[src/rtl/ex_flags_stage_pkg.sv]
// Shared types and constants for the EX/MEM flag stage and its condition evaluator.
package ex_pkg;

  localparam int DATA_W = 64;
  localparam int REG_AW = 5;

  typedef enum logic [3:0] {
    COND_EQ = 4'h0,
    COND_NE = 4'h1,
    COND_HS = 4'h2,
    COND_LO = 4'h3,
    COND_MI = 4'h4,
    COND_PL = 4'h5,
    COND_VS = 4'h6,
    COND_VC = 4'h7,
    COND_HI = 4'h8,
    COND_LS = 4'h9,
    COND_GE = 4'hA,
    COND_LT = 4'hB,
    COND_GT = 4'hC,
    COND_LE = 4'hD,
    COND_AL = 4'hE,
    COND_NV = 4'hF
  } cond_e;

  typedef struct packed {
    logic n;
    logic z;
    logic c;
    logic v;
  } nzcv_t;

  function automatic nzcv_t pack_nzcv(input logic n, input logic z,
                                      input logic c, input logic v);
    nzcv_t f;
    f.n = n;
    f.z = z;
    f.c = c;
    f.v = v;
    return f;
  endfunction

endpackage

[src/rtl/ex_flags_stage_cond_eval.sv]
// Pure combinational ARM condition-code evaluator; reused by the early-branch unit.
module cond_eval
  import ex_pkg::*;
(
  input  nzcv_t flags,
  input  cond_e cond,
  output logic  taken
);

  always_comb begin
    taken = 1'b0;
    case (cond)
      COND_EQ: taken = flags.z;
      COND_NE: taken = !flags.z;
      COND_HS: taken = flags.c;
      COND_LO: taken = !flags.c;
      COND_MI: taken = flags.n;
      COND_PL: taken = !flags.n;
      COND_VS: taken = flags.v;
      COND_VC: taken = !flags.v;
      COND_HI: taken = flags.c && !flags.z;
      COND_LS: taken = !flags.c || flags.z;
      COND_GE: taken = (flags.n == flags.v);
      COND_LT: taken = (flags.n != flags.v);
      COND_GT: taken = !flags.z && (flags.n == flags.v);
      COND_LE: taken = flags.z || (flags.n != flags.v);
      COND_AL: taken = 1'b1;
      COND_NV: taken = 1'b1;
      default: taken = 1'b0;
    endcase
  end

endmodule

[src/rtl/ex_flags_stage.sv]
// EX/MEM boundary register with architectural NZCV ownership and branch resolution.
// Define FLAG_BYPASS_EN to forward live adder flags for every flag-setting instruction.
module ex_flags_stage
  import ex_pkg::*;
#(
  parameter int DATA_W_P = DATA_W,
  parameter int REG_AW_P = REG_AW
) (
  input  logic                clk,
  input  logic                reset,
  input  logic                ex_valid,
  input  logic [DATA_W_P-1:0] ex_result,
  input  logic                ex_zero,
  input  logic                ex_negative,
  input  logic                ex_carry,
  input  logic                ex_overflow,
  input  logic                ex_set_flags,
  input  logic                ex_reg_write,
  input  logic [REG_AW_P-1:0] ex_rd,
  input  logic                ex_is_bcond,
  input  logic [3:0]          ex_cond,
  input  logic                ex_is_cbz,
  input  logic                ex_cbz_neg,
  input  logic                stall,
  input  logic                flush,
  output logic                mem_valid,
  output logic [DATA_W_P-1:0] mem_result,
  output logic [REG_AW_P-1:0] mem_rd,
  output logic                mem_reg_write,
  output logic                mem_branch_taken,
  output logic [3:0]          flags_q
);

  nzcv_t flags_r;
  nzcv_t ex_flags;
  nzcv_t src_flags;
  logic  fwd_sel;
  logic  cond_taken;
  logic  cbz_taken;
  logic  taken_c;
  logic  advance;

  assign ex_flags = pack_nzcv(ex_negative, ex_zero, ex_carry, ex_overflow);
  assign advance  = ex_valid && !stall && !flush;

`ifdef FLAG_BYPASS_EN
  logic flag_write_pending;

  // Marks that the instruction now entering MEM wrote NZCV on this edge.
  always_ff @(posedge clk or posedge reset) begin
    if (reset) begin
      flag_write_pending <= 1'b0;
    end else if (flush) begin
      flag_write_pending <= 1'b0;
    end else if (!stall) begin
      flag_write_pending <= ex_valid && ex_set_flags;
    end
  end

  assign fwd_sel = ex_set_flags;
`else
  assign fwd_sel = ex_set_flags && ex_is_bcond;
`endif

  assign src_flags = fwd_sel ? ex_flags : flags_r;

  cond_eval u_cond_eval (
    .flags (src_flags),
    .cond  (cond_e'(ex_cond)),
    .taken (cond_taken)
  );

  // CBZ/CBNZ looks at the operand through the adder, never at flags_q.
  assign cbz_taken = ex_zero ^ ex_cbz_neg;

  always_comb begin
    taken_c = 1'b0;
    if (ex_is_bcond) begin
      taken_c = cond_taken;
    end else if (ex_is_cbz) begin
      taken_c = cbz_taken;
    end
  end

  always_ff @(posedge clk or posedge reset) begin
    if (reset) begin
      mem_valid        <= 1'b0;
      mem_result       <= '0;
      mem_rd           <= '0;
      mem_reg_write    <= 1'b0;
      mem_branch_taken <= 1'b0;
      flags_r          <= '0;
    end else if (flush) begin
      mem_valid        <= 1'b0;
      mem_reg_write    <= 1'b0;
      mem_branch_taken <= 1'b0;
    end else if (!stall) begin
      if (advance) begin
        mem_valid        <= 1'b1;
        mem_result       <= ex_result;
        mem_rd           <= ex_rd;
        mem_reg_write    <= ex_reg_write;
        mem_branch_taken <= taken_c;
        if (ex_set_flags) begin
          flags_r <= ex_flags;
        end
      end else begin
        mem_valid        <= 1'b0;
        mem_reg_write    <= 1'b0;
        mem_branch_taken <= 1'b0;
      end
    end
  end

  assign flags_q = flags_r;

endmodule

[config.mk]
export PLATFORM = asap7
export DESIGN_NAME = ex_flags_stage
export DESIGN_NICKNAME = d
export VERILOG_FILES = /design/src/rtl/ex_flags_stage_pkg.sv /design/src/rtl/ex_flags_stage_cond_eval.sv /design/src/rtl/ex_flags_stage.sv
export SDC_FILE = /design/constraint.sdc
export NUM_CORES = 1
export LEC_CHECK = 0
export ABC_CLOCK_PERIOD_IN_PS = 400
export BUFFER_PORTS_ARGS = -buffer_cell BUFx2_ASAP7_75t_R
export CORE_ASPECT_RATIO = 1.4
export CORE_MARGIN = 2.5
export CORE_UTILIZATION = 52
export CORNER = TC
export CTS_BUF_LIST = BUFx4_ASAP7_75t_R BUFx8_ASAP7_75t_R
export DETAILED_ROUTE_END_ITERATION = 8
export PLACE_DENSITY = 0.9
export SYNTH_ARGS = -nofsm -noshare
export SYNTH_HDL_FRONTEND = slang
export SYNTH_HIERARCHICAL = 1
export SYNTH_MINIMUM_KEEP_SIZE = 0
export SYNTH_SLANG_ARGS = --single-unit
[constraint.sdc]
# times in ps, capacitances in fF
create_clock -name clk -period 400 [get_ports clk]
set_input_delay 40 -clock clk [delete_from_list [all_inputs] [get_ports clk]]
set_output_delay 40 -clock clk [all_outputs]
set_load 1 [all_outputs]
[asap7_excerpts/config.mk]
# Some lines of asap7/config.mk
# The design's config.mk overrides what is set with ?=.
export DONT_USE_CELLS          = *x1p*_ASAP7* *xp*_ASAP7*
export DONT_USE_CELLS          += SDF* ICG*
export IO_PLACER_H             ?= M4
export IO_PLACER_V             ?= M5
export PLACE_DENSITY ?= 0.60
export MIN_ROUTING_LAYER       ?= M2
export MIN_CLK_ROUTING_LAYER   ?= M4
export MAX_ROUTING_LAYER       ?= M7
[asap7_excerpts/tech.lef]
# Some lines of asap7/lef/asap7_tech_1x_201209.lef
LAYER M2
  TYPE ROUTING ;
  DIRECTION HORIZONTAL ;
  WIDTH 0.018 ;
  PITCH 0.045 0.036 ;
END M2
LAYER M3
  TYPE ROUTING ;
  DIRECTION VERTICAL ;
  PITCH 0.036 ;
  WIDTH 0.018 ;
END M3
LAYER M4
  TYPE ROUTING ;
  DIRECTION HORIZONTAL ;
  PITCH 0.048 ;
  WIDTH 0.024 ;
END M4
LAYER M5
  TYPE ROUTING ;
  DIRECTION VERTICAL ;
  PITCH 0.048 ;
  WIDTH 0.024 ;
END M5
LAYER M6
  TYPE ROUTING ;
  DIRECTION HORIZONTAL ;
  PITCH 0.064 ;
  WIDTH 0.032 ;
END M6
LAYER M7
  TYPE ROUTING ;
  DIRECTION VERTICAL ;
  PITCH 0.064 ;
  WIDTH 0.032 ;
  TYPE ROUTING ;
  DIRECTION VERTICAL ;
END M7
# Some lines of asap7/lef/asap7sc7p5t_28_R_1x_220121a.lef
SITE asap7sc7p5t
  CLASS CORE ;
  SIZE 0.054 BY 0.270 ;
END asap7sc7p5t
[asap7_excerpts/setRC.tcl]
# Some lines of asap7/setRC.tcl
# kohm/um and fF/um, for estimates until the routed wires are extracted.
set_layer_rc -layer M2 -resistance 4.62311E-02 -capacitance 1.84542E-01
set_layer_rc -layer M3 -resistance 3.63251E-02 -capacitance 1.53955E-01
set_layer_rc -layer M4 -resistance 2.03083E-02 -capacitance 1.89434E-01
set_layer_rc -layer M5 -resistance 1.93005E-02 -capacitance 1.71593E-01
set_layer_rc -layer M6 -resistance 1.18619E-02 -capacitance 1.76146E-01
set_layer_rc -layer M7 -resistance 1.25311E-02 -capacitance 1.47030E-01
set_wire_rc -signal -resistance 3.23151E-02 -capacitance 1.73323E-01
set_wire_rc -clock -resistance 5.13971E-02 -capacitance 1.44549E-01
[asap7_excerpts/cells.lib]
/* An excerpt, not the whole library; the values are those that the flow read. Cells: for some kinds
   of gate, the type with the most instances after synthesis (run 1). Some cells of the worst setup
   path after synthesis (run 1) are included. Some of that path's arcs have their delay table, with
   only the index points near the path's slews and loads. Where several tables fit an arc's edges,
   the slowest sets its delay; tables that set no delay on this path are left out. The other tables
   are samples, cut to their first index points. Units and nominal conditions, the same in each
   file, are given once. Everything else is left out. */
/* asap7/lib/NLDM/asap7sc7p5t_AO_RVT_TT_nldm_211120.lib.gz */
library (asap7sc7p5t_AO_RVT_TT_nldm_211120) {
  delay_model : table_lookup;
  capacitive_load_unit (1,ff);
  leakage_power_unit : "1pW";
  time_unit : "1ps";
  voltage_unit : "1V";
  input_threshold_pct_fall : 50;
  input_threshold_pct_rise : 50;
  nom_temperature : 25;
  nom_voltage : 0.7;
  output_threshold_pct_fall : 50;
  output_threshold_pct_rise : 50;
  slew_lower_threshold_pct_fall : 10;
  slew_lower_threshold_pct_rise : 10;
  slew_upper_threshold_pct_fall : 90;
  slew_upper_threshold_pct_rise : 90;
  operating_conditions (PVT_0P7V_25C) {
    process : 1;
    temperature : 25;
    voltage : 0.7;
  }
  lu_table_template (delay_template_7x7_x1) {
    variable_1 : input_net_transition;
    variable_2 : total_output_net_capacitance;
  }
  cell (AO21x2_ASAP7_75t_R) {
    area : 0.10206;
    pin (Y) {
      direction : output;
      function : "(A1 * A2) + (B)";
      timing () {
        related_pin : "B";
        timing_sense : positive_unate;
        timing_type : combinational;
        when : "(!A1 * A2)";
        cell_fall (delay_template_7x7_x1) {
          index_1 ("10, 20");
          index_2 ("1.44, 2.88");
          values ( \
            "26.6295, 30.1124", \
            "29.1894, 32.6963" \
          );
        }
      }
    }
    pin (A1) {
      direction : input;
      capacitance : 0.556339;
    }
    pin (A2) {
      direction : input;
      capacitance : 0.5718;
    }
    pin (B) {
      direction : input;
      capacitance : 0.572446;
    }
  }
  cell (AO221x1_ASAP7_75t_R) {
    area : 0.1458;
    pin (Y) {
      direction : output;
      function : "(A1 * A2) + (B1 * B2) + (C)";
      timing () {
        related_pin : "A2";
        timing_sense : positive_unate;
        timing_type : combinational;
        when : "(A1 * B1 * !B2 * !C)";
        cell_fall (delay_template_7x7_x1) {
          index_1 ("5, 10");
          index_2 ("0.72, 1.44, 2.88");
          values ( \
            "29.4369, 33.0056, 38.9583", \
            "30.7324, 34.3262, 40.2662" \
          );
        }
      }
    }
    pin (A1) {
      direction : input;
      capacitance : 0.47191;
    }
    pin (A2) {
      direction : input;
      capacitance : 0.437606;
    }
    pin (B1) {
      direction : input;
      capacitance : 0.517836;
    }
    pin (B2) {
      direction : input;
      capacitance : 0.484954;
    }
    pin (C) {
      direction : input;
      capacitance : 0.481658;
    }
  }
}
/* asap7/lib/NLDM/asap7sc7p5t_INVBUF_RVT_TT_nldm_220122.lib.gz */
library (asap7sc7p5t_INVBUF_RVT_TT_nldm_211120) {
  cell (BUFx3_ASAP7_75t_R) {
    area : 0.08748;
    leakage_power () {
      value : 204.636;
    }
    pin (Y) {
      direction : output;
      function : "A";
    }
    pin (A) {
      direction : input;
      capacitance : 0.62959;
    }
  }
  cell (INVx1_ASAP7_75t_R) {
    area : 0.04374;
    leakage_power () {
      value : 51.1588;
    }
    pin (Y) {
      direction : output;
      function : "!A";
    }
    pin (A) {
      direction : input;
      capacitance : 0.619928;
    }
  }
}
/* asap7/lib/NLDM/asap7sc7p5t_OA_RVT_TT_nldm_211120.lib.gz */
library (asap7sc7p5t_OA_RVT_TT_nldm_211120) {
  lu_table_template (delay_template_7x7_x1) {
    variable_1 : input_net_transition;
    variable_2 : total_output_net_capacitance;
  }
  cell (OA21x2_ASAP7_75t_R) {
    area : 0.10206;
    leakage_power () {
      value : 177.822;
    }
    pin (Y) {
      direction : output;
      function : "(A1 * B) + (A2 * B)";
      timing () {
        related_pin : "B";
        timing_sense : positive_unate;
        timing_type : combinational;
        when : "(A1 * !A2)";
        cell_fall (delay_template_7x7_x1) {
          index_1 ("5, 10, 20, 40");
          index_2 ("1.44, 2.88");
          values ( \
            "16.9089, 19.8966", \
            "18.7101, 21.695", \
            "22.3075, 25.2924", \
            "28.3945, 31.4929" \
          );
        }
      }
    }
    pin (A1) {
      direction : input;
      capacitance : 0.554684;
    }
    pin (A2) {
      direction : input;
      capacitance : 0.584891;
    }
    pin (B) {
      direction : input;
      capacitance : 0.572654;
    }
  }
}
/* asap7/lib/NLDM/asap7sc7p5t_SEQ_RVT_TT_nldm_220123.lib */
library (asap7sc7p5t_SEQ_RVT_TT_nldm_220123) {
  power_lut_template (passive_power_template_7x1) {
    variable_1 : input_transition_time;
  }
  cell (DFFASRHQNx1_ASAP7_75t_R) {
    area : 0.37908;
    leakage_power () {
      value : 288.555;
    }
    pin (QN) {
      direction : output;
      function : "IQN";
    }
    pin (CLK) {
      direction : input;
      capacitance : 0.462899;
      internal_power () {
        when : "(!D * !RESETN * !SETN * !QN)";
        rise_power (passive_power_template_7x1) {
          index_1 ("5, 10");
          values ( \
            "0.267014, 0.264108" \
          );
        }
      }
    }
    pin (D) {
      direction : input;
      capacitance : 0.561679;
    }
    pin (RESETN) {
      direction : input;
      capacitance : 0.73979;
    }
    pin (SETN) {
      direction : input;
      capacitance : 1.07945;
    }
    ff (IQN,IQNN) {
      clear : "!SETN";
      clocked_on : "CLK";
      next_state : "!D";
      preset : "!RESETN";
    }
  }
}
/* asap7/lib/NLDM/asap7sc7p5t_SIMPLE_RVT_TT_nldm_211120.lib.gz */
library (asap7sc7p5t_SIMPLE_RVT_TT_nldm_211120) {
  lu_table_template (delay_template_7x7_x1) {
    variable_1 : input_net_transition;
    variable_2 : total_output_net_capacitance;
  }
  cell (AND2x2_ASAP7_75t_R) {
    area : 0.08748;
    pin (Y) {
      direction : output;
      function : "(A * B)";
      timing () {
        related_pin : "A";
        timing_sense : positive_unate;
        timing_type : combinational;
        cell_fall (delay_template_7x7_x1) {
          index_1 ("5, 10");
          index_2 ("1.44, 2.88");
          values ( \
            "19.9919, 23.1239", \
            "21.725, 24.9537" \
          );
        }
      }
    }
    pin (A) {
      direction : input;
      capacitance : 0.483326;
    }
    pin (B) {
      direction : input;
      capacitance : 0.526322;
    }
  }
  cell (NAND2x1_ASAP7_75t_R) {
    area : 0.08748;
    pin (Y) {
      direction : output;
      function : "(!A) + (!B)";
      timing () {
        related_pin : "A";
        timing_sense : negative_unate;
        timing_type : combinational;
        cell_rise (delay_template_7x7_x1) {
          index_1 ("5, 10");
          index_2 ("5.76, 11.52, 23.04");
          values ( \
            "30.5845, 53.379, 98.8811", \
            "32.3863, 55.2153, 100.62" \
          );
        }
      }
    }
    pin (A) {
      direction : input;
      capacitance : 0.990183;
    }
    pin (B) {
      direction : input;
      capacitance : 0.990331;
    }
  }
  cell (OR4x1_ASAP7_75t_R) {
    area : 0.10206;
    leakage_power () {
      value : 88.8269;
    }
    pin (Y) {
      direction : output;
      function : "(A) + (B) + (C) + (D)";
    }
    pin (A) {
      direction : input;
      capacitance : 0.596175;
    }
    pin (B) {
      direction : input;
      capacitance : 0.551855;
    }
    pin (C) {
      direction : input;
      capacitance : 0.547777;
    }
    pin (D) {
      direction : input;
      capacitance : 0.567232;
    }
  }
  cell (XNOR2x1_ASAP7_75t_R) {
    area : 0.17496;
    pin (Y) {
      direction : output;
      function : "(A * B) + (!A * !B)";
      timing () {
        related_pin : "B";
        timing_sense : positive_unate;
        timing_type : combinational;
        when : "A";
        cell_fall (delay_template_7x7_x1) {
          index_1 ("10, 20");
          index_2 ("0.72, 1.44");
          values ( \
            "19.1761, 21.5968", \
            "22.696, 25.1206" \
          );
        }
      }
    }
    pin (A) {
      direction : input;
      capacitance : 1.51956;
    }
    pin (B) {
      direction : input;
      capacitance : 1.51635;
    }
  }
  cell (XOR2x2_ASAP7_75t_R) {
    area : 0.16038;
    pin (Y) {
      direction : output;
      function : "(A * !B) + (!A * B)";
      timing () {
        related_pin : "A";
        timing_sense : positive_unate;
        timing_type : combinational;
        when : "!B";
        cell_fall (delay_template_7x7_x1) {
          index_1 ("10, 20");
          index_2 ("1.44, 2.88");
          values ( \
            "27.5639, 31.1877", \
            "30.7629, 34.3756" \
          );
        }
      }
    }
    pin (A) {
      direction : input;
      capacitance : 0.920837;
    }
    pin (B) {
      direction : input;
      capacitance : 0.972031;
    }
  }
}
### The excerpt's cells in the synthesized netlist (run 1)

Instances and area:

| cell type | count | total area (um^2) |
|---|---|---|
| INVx1 | 84 | 3.674 |
| OA21x2 | 77 | 7.859 |
| DFFASRHQNx1 | 76 | 28.810 |
| OR4x1 | 62 | 6.328 |
| BUFx3 | 20 | 1.750 |
| AND2x2 | 6 | 0.525 |
| NAND2x1 | 5 | 0.437 |
| XOR2x2 | 4 | 0.642 |
| AO221x1 | 2 | 0.292 |
| XNOR2x1 | 1 | 0.175 |
| AO21x2 | 1 | 0.102 |
| other types (17) | 37 | 4.126 |
| all cells | 375 | 54.719 |

### Slew, load and delay along the worst setup path after synthesis (run 1)

No wires, ideal clock.

| launch | value |
|---|---|
| kind | in2reg |
| arrival at the input port | 40.0 ps |

Arcs:

| cell type | timing arc | edge in and out | input transition (ps) | fanout | output load (fF) | arc delay (ps) | output arrival (ps) |
|---|---|---|---|---|---|---|---|
| NAND2x1 | A -> Y | fall -> rise | 0.0 | 8 | 6.29 | 30.9 | 70.9 |
| NAND2x1 | B -> Y | rise -> fall | 61.8 | 1 | 0.57 | 13.6 | 84.4 |
| OA21x2 | B -> Y | fall -> fall | 16.9 | 2 | 1.49 | 21.3 | 105.7 |
| XOR2x2 | A -> Y | fall -> fall | 12.3 | 2 | 2.09 | 29.9 | 135.7 |
| XNOR2x1 | B -> Y | fall -> fall | 14.1 | 1 | 0.52 | 19.9 | 155.6 |
| OA211x2 | A2 -> Y | fall -> fall | 10.6 | 1 | 0.48 | 30.4 | 186.0 |
| AO221x1 | C -> Y | fall -> fall | 12.3 | 1 | 0.57 | 30.4 | 216.4 |
| AO21x2 | B -> Y | fall -> fall | 11.2 | 1 | 0.47 | 24.6 | 241.0 |
| AND2x2 | A -> Y | fall -> fall | 8.2 | 1 | 0.44 | 18.9 | 259.9 |
| AO221x1 | A2 -> Y | fall -> fall | 6.8 | 1 | 0.56 | 29.1 | 289.0 |

| end of the path | value |
|---|---|
| data arrival time | 289.0 ps |
| data required time | 391.3 ps |
| slack | 102.3 ps |

==> metrics, run 1 <==
P_leak=0.0469 µW; IO buf count=162; CP required=459 ps; nets=684; Die Height=17.1 µm; Avg Inst Size Synth=0.146 µm²; RR Startpoint=flags_q[0]; number of synthesized register bits=76; first-pass GRT wire length=2230 µm; Final Cycle Share=0.765; Hold WC Path Type=in -> reg; overall die area=234 µm²; Clock Sinks=76; CTS Root Cell=BUFx4; CP endpoint kind=flop; Antenna Cells=0; CTS clk-pin slew, worst paths=23 ps; Worst Hold Path EP=mem_reg_write; global-route track usage on M2=0.134; RePlAce Congestion=0.540; GR peak layer=M3; post-synthesis sequential area ratio=0.527; Rel. slew slack=0.352; Final Setup Violations=0; pre-CTS setup slack=66.0 ps; setup repair after global routing missed its margin=false; DRT Wirelength=1490 µm; M3 Wirelength=676 µm; Overflow after GRT=0; yosys warns=33; Reg2Reg Depth=9; postcts setup bufs=0; Layout Skew=2.02 ps; Initial Utilization=0.536; synthesis-to-layout area growth=30.4%; io pins=163; Worst-Margin Slew=207 ps; f_max=3270 MHz; post-layout min period=306 ps; vias per inst=6.41; crit path kind=reg -> reg; DRT antenna net count=0; Max Fanout on Critical Path=2; routed len/inst=2.16 µm; core box area=102 µm²; Cell Rows=44; CTS tree=done; largest net degree at the start of global routing=76; GRT Util Overall=0.0747; Final Hold Fails=0; M3 Resource Use GR=0.138; Top FF cell, synth=DFFASRHQNx1; min-delay src=ex_reg_write; Layout fillers=513; worst-case clock buffer depth=2; vias in the first global route=4,213; reg2reg end=mem_branch_taken; Power Density=8190 nW/µm²; Mapped Area=54.7 µm²; Hold Crit Depth=3; via count=4,418; chip width=13.7 µm; share of cells above drive strength 1=0.468; total CTS buffers=9; maximum VDD drop=1.95 mV; Skew-Pair Late Insertion Delay=61 ps; outcome=complete, no violations; final setup margin=93.9 ps; DP HPWL=1140 µm; CP startpoint kind=flop; Final Max Slew Viols=0; drt pass-1 iters=3; # DRC=0; M4 Use GR=0.0491; Cell variety after synth=28; Post-Synthesis Cells=375; H-Tree Depth=3; TNS Setup=0 ps; initial detailed-routing violation count=190; post-CTS sizing=0; WP data arrival=365 ps; Routed M4 length=243 µm; flop2flop setup slack=94 ps; M2 WL=423 µm; Async S/R FF share, synth=1.00; Max-Cap Viols=0
cell families after synthesis:
family,share of synthesized area
compound gates,0.163
xor+xnor,0.0179
buf+inv,0.124
flops,0.527
other cells,0.000799
simple gates,0.168
repair_timing:
item / in CTS / in global routing
hold buffers: 1 / 0
setup endpoints to repair: 0 / 0
endpoints found under the hold margin: 1 / 0
per-stage QoR:
step	area, µm²	total power [µW]	cells	utilization	hold WS (ps)
final	71.3	584	689	0.699	11.9
after global routing	71.3	605	689	0.699	9.45
after CTS	71.3	588	689	0.699	10.5
after detailed placement	69.7	455	673	0.683	63.7
after global placement	69.7	452	673	0.683	63.0
after floorplan	58.0	385	450	-	46.3
routing by layer:
| metal | share of wire | vias to the layer above |
|---|---|---|
| M1 | - | 1627 |
| M4 | 0.16 | 100 |
| M7 | 0 | - |
| M2 | 0.28 | 2296 |
| M3 | 0.45 | 395 |
| M5 | 0.097 | 0 |
| M6 | 0 | 0 |
cells in the mapped netlist, types with 2 or more instances:
cell / instances / area [µm²]
BUFx3: 20 / 1.75
BUFx4f: 6 / 0.700
OR5x1: 4 / 0.467
AND2x2: 6 / 0.525
OR4x1: 62 / 6.33
OR4x2: 7 / 0.816
INVx1: 84 / 3.67
NOR2x1: 2 / 0.175
BUFx2: 2 / 0.146
AO221x1: 2 / 0.292
AO21x1: 5 / 0.437
DFFASRHQNx1: 76 / 28.8
XOR2x2: 4 / 0.642
NAND2x1: 5 / 0.437
OA21x2: 77 / 7.86
registers in the layout, indices dropped and copies added, names as in the netlist:
name	cells
mem_valid	1
flags_q	4
mem_branch_taken	1
mem_reg_write	1
mem_result	64
mem_rd	5
report_power, final:
part	total, µW	leakage, µW	internal, µW	switching (µW)
Combinational	190	0.0309	99.3	90.3
Sequential	259	0.0142	247	12.3
Clock	135	0.00186	60.7	74.8
Total	584	0.0469	407	177
critical path, cell delays in order (launching register included):
cell and delay (ps):
DFFASRHQNx1 67, NAND2x1 20, OA21x2 26, XOR2x2 31, XNOR2x1 22, OA211x2 32
AO221x1 31, AO21x2 25, AND2x2 19, AO221x1 29
placed cells by master, fill, tap and decap left out, types with 2 or more instances in the layout:
cell / netlist / final
AND2x2: 6 / 6
AO21x1: 5 / 5
AO221x1: 2 / 2
BUFx2: 2 / 163
BUFx3: 20 / 2
BUFx4: 0 / 9
BUFx8: 0 / 2
DFFASRHQNx1: 76 / 76
INVx1: 84 / 83
INVx2: 0 / 3
INVx4: 0 / 2
NAND2x1: 5 / 5
NOR2x1: 2 / 2
OA21x2: 77 / 77
OR4x1: 62 / 62
OR4x2: 7 / 7
OR5x1: 4 / 4
TIEHIx1: 1 / 76
XOR2x2: 4 / 4
layout make-up:
cell class                 instances  area (µm²)  area share
clock buffer                      11        1.27      0.0178
clock inverter                     4       0.292     0.00409
inverter                          85        3.79      0.0531
multi-input combinational        183        19.1       0.268
sequential                        76        28.8       0.404
tap                               88        2.57      0.0360
tie                               76        3.32      0.0466
timing repair buffer             166        12.2       0.171
how the worst max path moves through the flow:
stage / slack, ps / end / cells after the start / from
6_report: 94 / mem_branch_taken / 9 / flags_q[0]
5_1_grt: 90 / mem_branch_taken / 9 / flags_q[0]
4_1_cts: 96 / mem_branch_taken / 9 / flags_q[0]
3_5_place_dp: 66 / mem_branch_taken / 11 / ex_set_flags
3_3_place_gp: 74 / mem_branch_taken / 11 / ex_set_flags
2_1_floorplan: 102 / mem_branch_taken / 10 / ex_set_flags
Power figures use the tool's default switching activity.
==> run 2: changes to the inputs <==
--- a/config.mk
+++ b/config.mk
@@ -5,15 +5,15 @@
 export SDC_FILE = /design/constraint.sdc
 export NUM_CORES = 1
 export LEC_CHECK = 0
-export ABC_CLOCK_PERIOD_IN_PS = 400
+export ABC_CLOCK_PERIOD_IN_PS = 250
 export BUFFER_PORTS_ARGS = -buffer_cell BUFx2_ASAP7_75t_R
 export CORE_ASPECT_RATIO = 1.4
 export CORE_MARGIN = 2.5
-export CORE_UTILIZATION = 52
+export CORE_UTILIZATION = 47
 export CORNER = TC
 export CTS_BUF_LIST = BUFx4_ASAP7_75t_R BUFx8_ASAP7_75t_R
 export DETAILED_ROUTE_END_ITERATION = 8
-export PLACE_DENSITY = 0.9
+export PLACE_DENSITY = 0.86
 export SYNTH_ARGS = -nofsm -noshare
 export SYNTH_HDL_FRONTEND = slang
 export SYNTH_HIERARCHICAL = 1
==> constraint.sdc (replaced) <==
# times in ps, capacitances in fF
create_clock -name clk -period 250 [get_ports clk]
set_input_delay 25 -clock clk [delete_from_list [all_inputs] [get_ports clk]]
set_output_delay 25 -clock clk [all_outputs]
set_load 1 [all_outputs]
==> run 2 against run 1 <==
The run now ends with negative setup slack unresolved. First-iteration DRC count is 32% lower. Non-clock buffer count grew 7. Fmax is 1.7% higher. Power up 62%. Global-route usage is 0.32 points lower. Core utilization decreased by 5.7 points. Die area grew 7.1%. Final area increased by 1.5%. Clock-buffer cell count down 1. Via count is 1.7% higher.
==> metrics, run 2 (synthesis gave the netlist of run 1 again) <==
core box area=113 µm² (+10%); Max Fanout on Critical Path=2 (unchanged); Cell Rows=46 (+4.5%); vias in the first global route=4,372 (+3.8%); pre-CTS setup slack=-62.9 ps (-129 ps); io pins=163 (unchanged); RePlAce Congestion=0.556 (+3.0%); RR Startpoint=flags_q[3]; CTS clk-pin slew, worst paths=25 ps (+2 ps); Layout Skew=4.07 ps (+2.05 ps); maximum VDD drop=4.13 mV (+110%); nets=691 (+1.0%); Final Hold Fails=0 (unchanged); P_leak=0.0484 µW (+3.2%); TNS Setup=-51.0 ps (-51.0 ps); Routed M4 length=251 µm (+3.3%); Max Used Layer=M5; max reg flops=64 (unchanged); IO buf count=162 (unchanged); chip width=14.1 µm (+3.3%); reg2reg end=mem_branch_taken; total CTS buffers=9 (unchanged); CTS Root Cell=BUFx4; Clock Sinks=76 (unchanged); Initial Utilization=0.486 (-0.0508); share of cells above drive strength 1=0.475 (+0.00699); Largest Register=mem_result; Worst-Margin Slew=148 ps (-59.3 ps); CP startpoint kind=flop; DRT antenna net count=0 (unchanged); final setup margin=-51.0 ps (-145 ps); f_max=3320 MHz (+1.7%); flop2flop setup slack=-51 ps (-145 ps); Reg2Reg Depth=9 (unchanged); # DRC=0 (unchanged); first-pass GRT wire length=2270 µm (+2.1%); CP endpoint kind=flop; vias per inst=6.41 (about the same); initial detailed-routing violation count=129 (-32%); via count=4,494 (+1.7%); synthesis-to-layout area growth=32.3%; post-layout min period=301 ps (-5.16 ps); Power Density=13,100 nW/µm² (+60%); DRT Wirelength=1530 µm (+3.1%); crit path kind=reg -> reg; Rel. slew slack=0.537 (+0.185); Hold WC Path Type=in -> reg; DP HPWL=1190 µm (+4.4%); CP required=306 ps (-153 ps); Final Cycle Share=1.20 (+0.439); Final Setup Violations=1 (+1); most frequent cells in the layout=165 x BUFx2, 83 x INVx1, 77 x OA21x2, 76 x DFFASRHQNx1, 76 x TIEHIx1; commonest non-fill, non-tap cell in the layout=BUFx2; Skew-Pair Late Insertion Delay=63 ps (about the same); Worst Setup EP=mem_branch_taken; Overflow after GRT=0 (unchanged); M2 WL=392 µm (-7.3%); post-CTS sizing=0 (unchanged); WP data arrival=357 ps (-8 ps); overall die area=251 µm² (+7.1%); GRT Util Overall=0.0714 (-0.00324); routed len/inst=2.19 µm (+1.3%); worst-case clock buffer depth=2 (unchanged); M3 Wirelength=710 µm (+5.0%); setup repair after global routing missed its margin=true; largest net degree at the start of global routing=77 (+1.3%); Die Height=17.8 µm (+3.7%); Layout fillers=572 (+12%); outcome=finished, violations left; Final Max Slew Viols=0 (unchanged); Antenna Cells=0 (unchanged); post-route core utilization=0.642 (-0.0569); H-Tree Depth=3 (unchanged); violated checks=negative setup slack; Critical path origin=flags_q[3]; postcts setup bufs=0 (unchanged); drt pass-1 iters=4 (+1); CTS tree=done; Max-Cap Viols=0 (unchanged)
==> run 2: cell types whose count changed in the layout (fill, tap and decap cells not counted) <==
cell and delta:
BUFx2 +2, BUFx3 +1, BUFx6f +4, BUFx8 -1, INVx2 -2, INVx4 +1, INVx5 +2, INVx6 +1
==> run 2: layer usage <==
metal  GRT usage  vias up
M1             -     1641
M2         0.112     2371
M3         0.138      361
M4        0.0529      121
M5        0.0515        0
M6             0        0
M7             0        -
==> run 2: repair_timing <==
action,CTS,global route
hold buffers,3,0
pin swaps,0,0
hold endpoints to repair,39,0
setup endpoints to repair,1,1
==> run 2: how the worst min path moves through the flow <==
| stage | cells after the start | start | slack, ps | end |
|---|---|---|---|---|
| 2_1_floorplan | 1 | ex_reg_write | 31 | mem_reg_write |
| 6_report | 3 | ex_is_cbz | 3 | mem_branch_taken |
| 3_5_place_dp | 2 | ex_reg_write | 49 | mem_reg_write |
| 3_3_place_gp | 2 | ex_reg_write | 48 | mem_reg_write |
| 5_1_grt | 3 | ex_result[45] | 0.7 | mem_result[45] |
| 4_1_cts | 3 | ex_is_cbz | 1 | mem_branch_taken |
==> run 2: final cells by class <==
class                      count  area [µm²]  share of cell area
timing repair buffer         173        13.0               0.180
tie                           76        3.32              0.0459
inverter                      85        3.79              0.0524
clock buffer                  10        1.09              0.0151
clock inverter                 6       0.583             0.00806
multi-input combinational    183        19.1               0.264
tap                           92        2.68              0.0371
sequential                    76        28.8               0.398
==> run 2: worst max-delay path, cell delays in order, from the launching register on <==
cell and delay (ps):
DFFASRHQNx1 67, NAND2x1 15, OA21x2 26, XOR2x2 31, XNOR2x1 21, OA211x2 31, AO221x1 31, AO21x2 25
AND2x2 18, AO221x1 29
==> run 2: report_power, final <==
| group | switching [µW] | internal (µW) | total [µW] |
|---|---|---|---|
| sequential | 19.8 | 394 | 414 |
| clock | 136 | 91.7 | 227 |
| combinational | 145 | 161 | 306 |
==> run 2: stage by stage <==
stage	instances	hold slack [ps]	total power [µW]	instance area (µm²)
after global placement	682	48.0	725	70.5
after global routing	701	0.713	979	72.4
after CTS	701	1.40	953	72.4
after detailed placement	682	48.5	730	70.5
after floorplan	450	31.3	616	58.0
final	701	3.36	947	72.4
==> run 3: changes to the inputs <==
--- a/config.mk
+++ b/config.mk
@@ -9,11 +9,11 @@
 export BUFFER_PORTS_ARGS = -buffer_cell BUFx2_ASAP7_75t_R
 export CORE_ASPECT_RATIO = 1.4
 export CORE_MARGIN = 2.5
-export CORE_UTILIZATION = 47
+export CORE_UTILIZATION = 46
 export CORNER = TC
-export CTS_BUF_LIST = BUFx4_ASAP7_75t_R BUFx8_ASAP7_75t_R
+export CTS_BUF_LIST = BUFx8_ASAP7_75t_R BUFx16f_ASAP7_75t_R
 export DETAILED_ROUTE_END_ITERATION = 8
-export PLACE_DENSITY = 0.86
+export PLACE_DENSITY = 0.85
 export SYNTH_ARGS = -nofsm -noshare
 export SYNTH_HDL_FRONTEND = slang
 export SYNTH_HIERARCHICAL = 1
==> run 3 against run 2 <==
The run still ends with negative setup slack unresolved. Die area is 1.5% higher. Wire length is 1.3% lower. Global-route usage down 0.060 points. Clock power increased by 11%. Power up 3.0%. Combinational power about the same. Sequential cell count did not move. Clock skew is 0.92 ps lower. First-iteration DRC count shrank 30%.
==> metrics, run 3 (synthesis gave the netlist of run 1 again) <==
vias per inst=6.26 (-2.3%); commonest non-fill, non-tap cell in the layout=BUFx2; via count=4,397 (-2.2%); Routed M4 length=255 µm (+1.6%); Cell Rows=47 (+2.2%); Final Hold Fails=0 (unchanged); Final Max Slew Viols=0 (unchanged); RePlAce Congestion=0.534 (-4.0%); H-Tree Depth=3 (unchanged); Finished Layout Cells=702 (+0.14%); Max Fanout on Critical Path=2 (unchanged); CP Cell Sequence=NAND2x1 -> OA21x2 -> XOR2x2 -> XNOR2x1 -> OA211x2 -> AO221x1 -> AO21x2 -> AND2x2 -> AO221x1; violated checks=negative setup slack; setup repair after global routing missed its margin=true; most frequent cells in the layout=165 x BUFx2, 85 x INVx1, 77 x OA21x2, 76 x DFFASRHQNx1, 76 x TIEHIx1; post-layout min period=302 ps (+1.49 ps); Max-Cap Viols=0 (unchanged); core box area=116 µm² (+2.8%); routed len/inst=2.16 µm (-1.4%); Final Setup Violations=1 (unchanged); Worst path max stage delay=66 ps (about the same); Power Density=13,500 nW/µm² (+2.8%); DRT antenna net count=0 (unchanged); CTS tree=done; max reg flops=64 (unchanged); Initial Utilization=0.472 (-0.0131); Overflow after GRT=0 (unchanged); P_leak=0.0484 µW (about the same); initial detailed-routing violation count=90 (-30%); Rel. slew slack=0.531 (-0.00571); Worst-Margin Slew=150 ps (+1.83 ps); synthesis-to-layout area growth=32.6%; DRT Wirelength=1510 µm (-1.3%); DP HPWL=1160 µm (-2.7%); total CTS buffers=9 (unchanged); pre-CTS setup slack=-59.1 ps (+3.79 ps); Hold WC Path Type=in -> reg; GRT Util Overall=0.0708 (-0.000597); post-CTS sizing=0 (unchanged); Largest Register=mem_result; drt pass-1 iters=3 (-1); Buf/Inv on CP=0 (unchanged); vias in the first global route=4,358 (-0.32%); Die Height=17.9 µm (+0.77%); CTS clk-pin slew, worst paths=17 ps (-8 ps); Clock Sinks=76 (unchanged); maximum VDD drop=4.34 mV (+5.3%); chip width=14.2 µm (+0.69%); io pins=163 (unchanged); final setup margin=-52.4 ps (-1.49 ps); CP max-delay cell=DFFASRHQNx1; DP Cell Count=681 (-0.15%); Layout Skew=3.15 ps (-0.919 ps); Skew-Pair Late Insertion Delay=53 ps (-9 ps); IO buf count=162 (unchanged); crit path kind=reg -> reg; CTS Root Cell=BUFx8; share of cells above drive strength 1=0.470 (-0.00415); Final Cycle Share=1.21 (+0.00594); CP required=296 ps (-10 ps); outcome=finished, violations left; # DRC=0 (unchanged); first-pass GRT wire length=2280 µm (+0.40%); nets=690 (-0.14%); M3 Wirelength=683 µm (-3.8%); WP data arrival=349 ps (-9 ps); overall die area=255 µm² (+1.5%); largest net degree at the start of global routing=76 (-1.3%); Antenna Cells=0 (unchanged); critical path's most frequent cell=AO221x1; CP endpoint kind=flop; delay-heaviest family, CP=compound AO/OA/AOI/OAI gates; f_max=3310 MHz (-0.49%); worst-case clock buffer depth=2 (unchanged); CP startpoint kind=flop; M2 WL=421 µm (+7.4%)
run 3: cell types whose count changed in the layout (fill, tap and decap cells not counted), moves of 2 or more:
cell	delta
INVx1	+2
INVx5	-2
INVx3	+3
BUFx4	-9
INVx2	+2
BUFx6f	-2
INVx4	-3
BUFx8	+8
run 3: final timing paths:
kind | start | endpoint | depth (start not counted) | slack, ps
min | ex_reg_write | mem_reg_write | 3 | 9
max reg2reg | flags_q[0] | mem_branch_taken | 9 | -52
min in group asynchronous | reset | mem_result[31] | 4 | 18
min reg2reg | mem_valid | mem_valid | 2 | 70
max | flags_q[0] | mem_branch_taken | 9 | -52
max in group asynchronous | reset | mem_result[0] | 5 | 129
run 3: cell type report:
| class | instances | area (µm²) |
|---|---|---|
| tie | 76 | 3.32 |
| inverter | 85 | 3.79 |
| clock buffer | 9 | 1.57 |
| timing repair buffer | 172 | 12.8 |
| tap | 94 | 2.74 |
| sequential | 76 | 28.8 |
| clock inverter | 7 | 0.423 |
| multi-input combinational | 183 | 19.1 |
| fill | 611 | 43.2 |
run 3: stage by stage:
stage | setup TNS, ps | total power (µW) | hold slack (ps) | utilization | area, µm²
after floorplan | -38.2 | 616 | 31.3 | - | 58.0
after global placement | -55.2 | 723 | 40.3 | 0.606 | 70.2
after detailed placement | -59.1 | 728 | 40.5 | 0.606 | 70.2
after CTS | -48.7 | 982 | 6.88 | 0.626 | 72.5
after global routing | -54.1 | 1010 | 7.22 | 0.627 | 72.6
final | -52.4 | 976 | 8.64 | 0.627 | 72.6
run 3: worst register-to-register path, stage by stage, from the launching register on:
cell and delay (ps):
DFFASRHQNx1 66, NAND2x1 16, OA21x2 26, XOR2x2 31
XNOR2x1 21, OA211x2 32, AO221x1 31, AO21x2 25
AND2x2 18, AO221x1 29
run 3: routing by layer:
| layer | track usage | share of wire |
|---|---|---|
| M3 | 0.134 | 0.45 |
| M6 | 0 | 0 |
| M7 | 0 | 0 |
| M2 | 0.119 | 0.28 |
| M5 | 0.0440 | 0.10 |
| M4 | 0.0541 | 0.17 |
run 3: report_power, final:
part	internal, µW	switching (µW)	total [µW]
Sequential	397	19.4	416
Combinational	162	146	308
Clock	130	122	252
run 3: what timing repair did:
action | CTS | global route
setup buffers | 1 | 1
hold buffers | 3 | 0
endpoints found under the setup margin | 1 | 1
hold endpoints to repair | 14 | 0
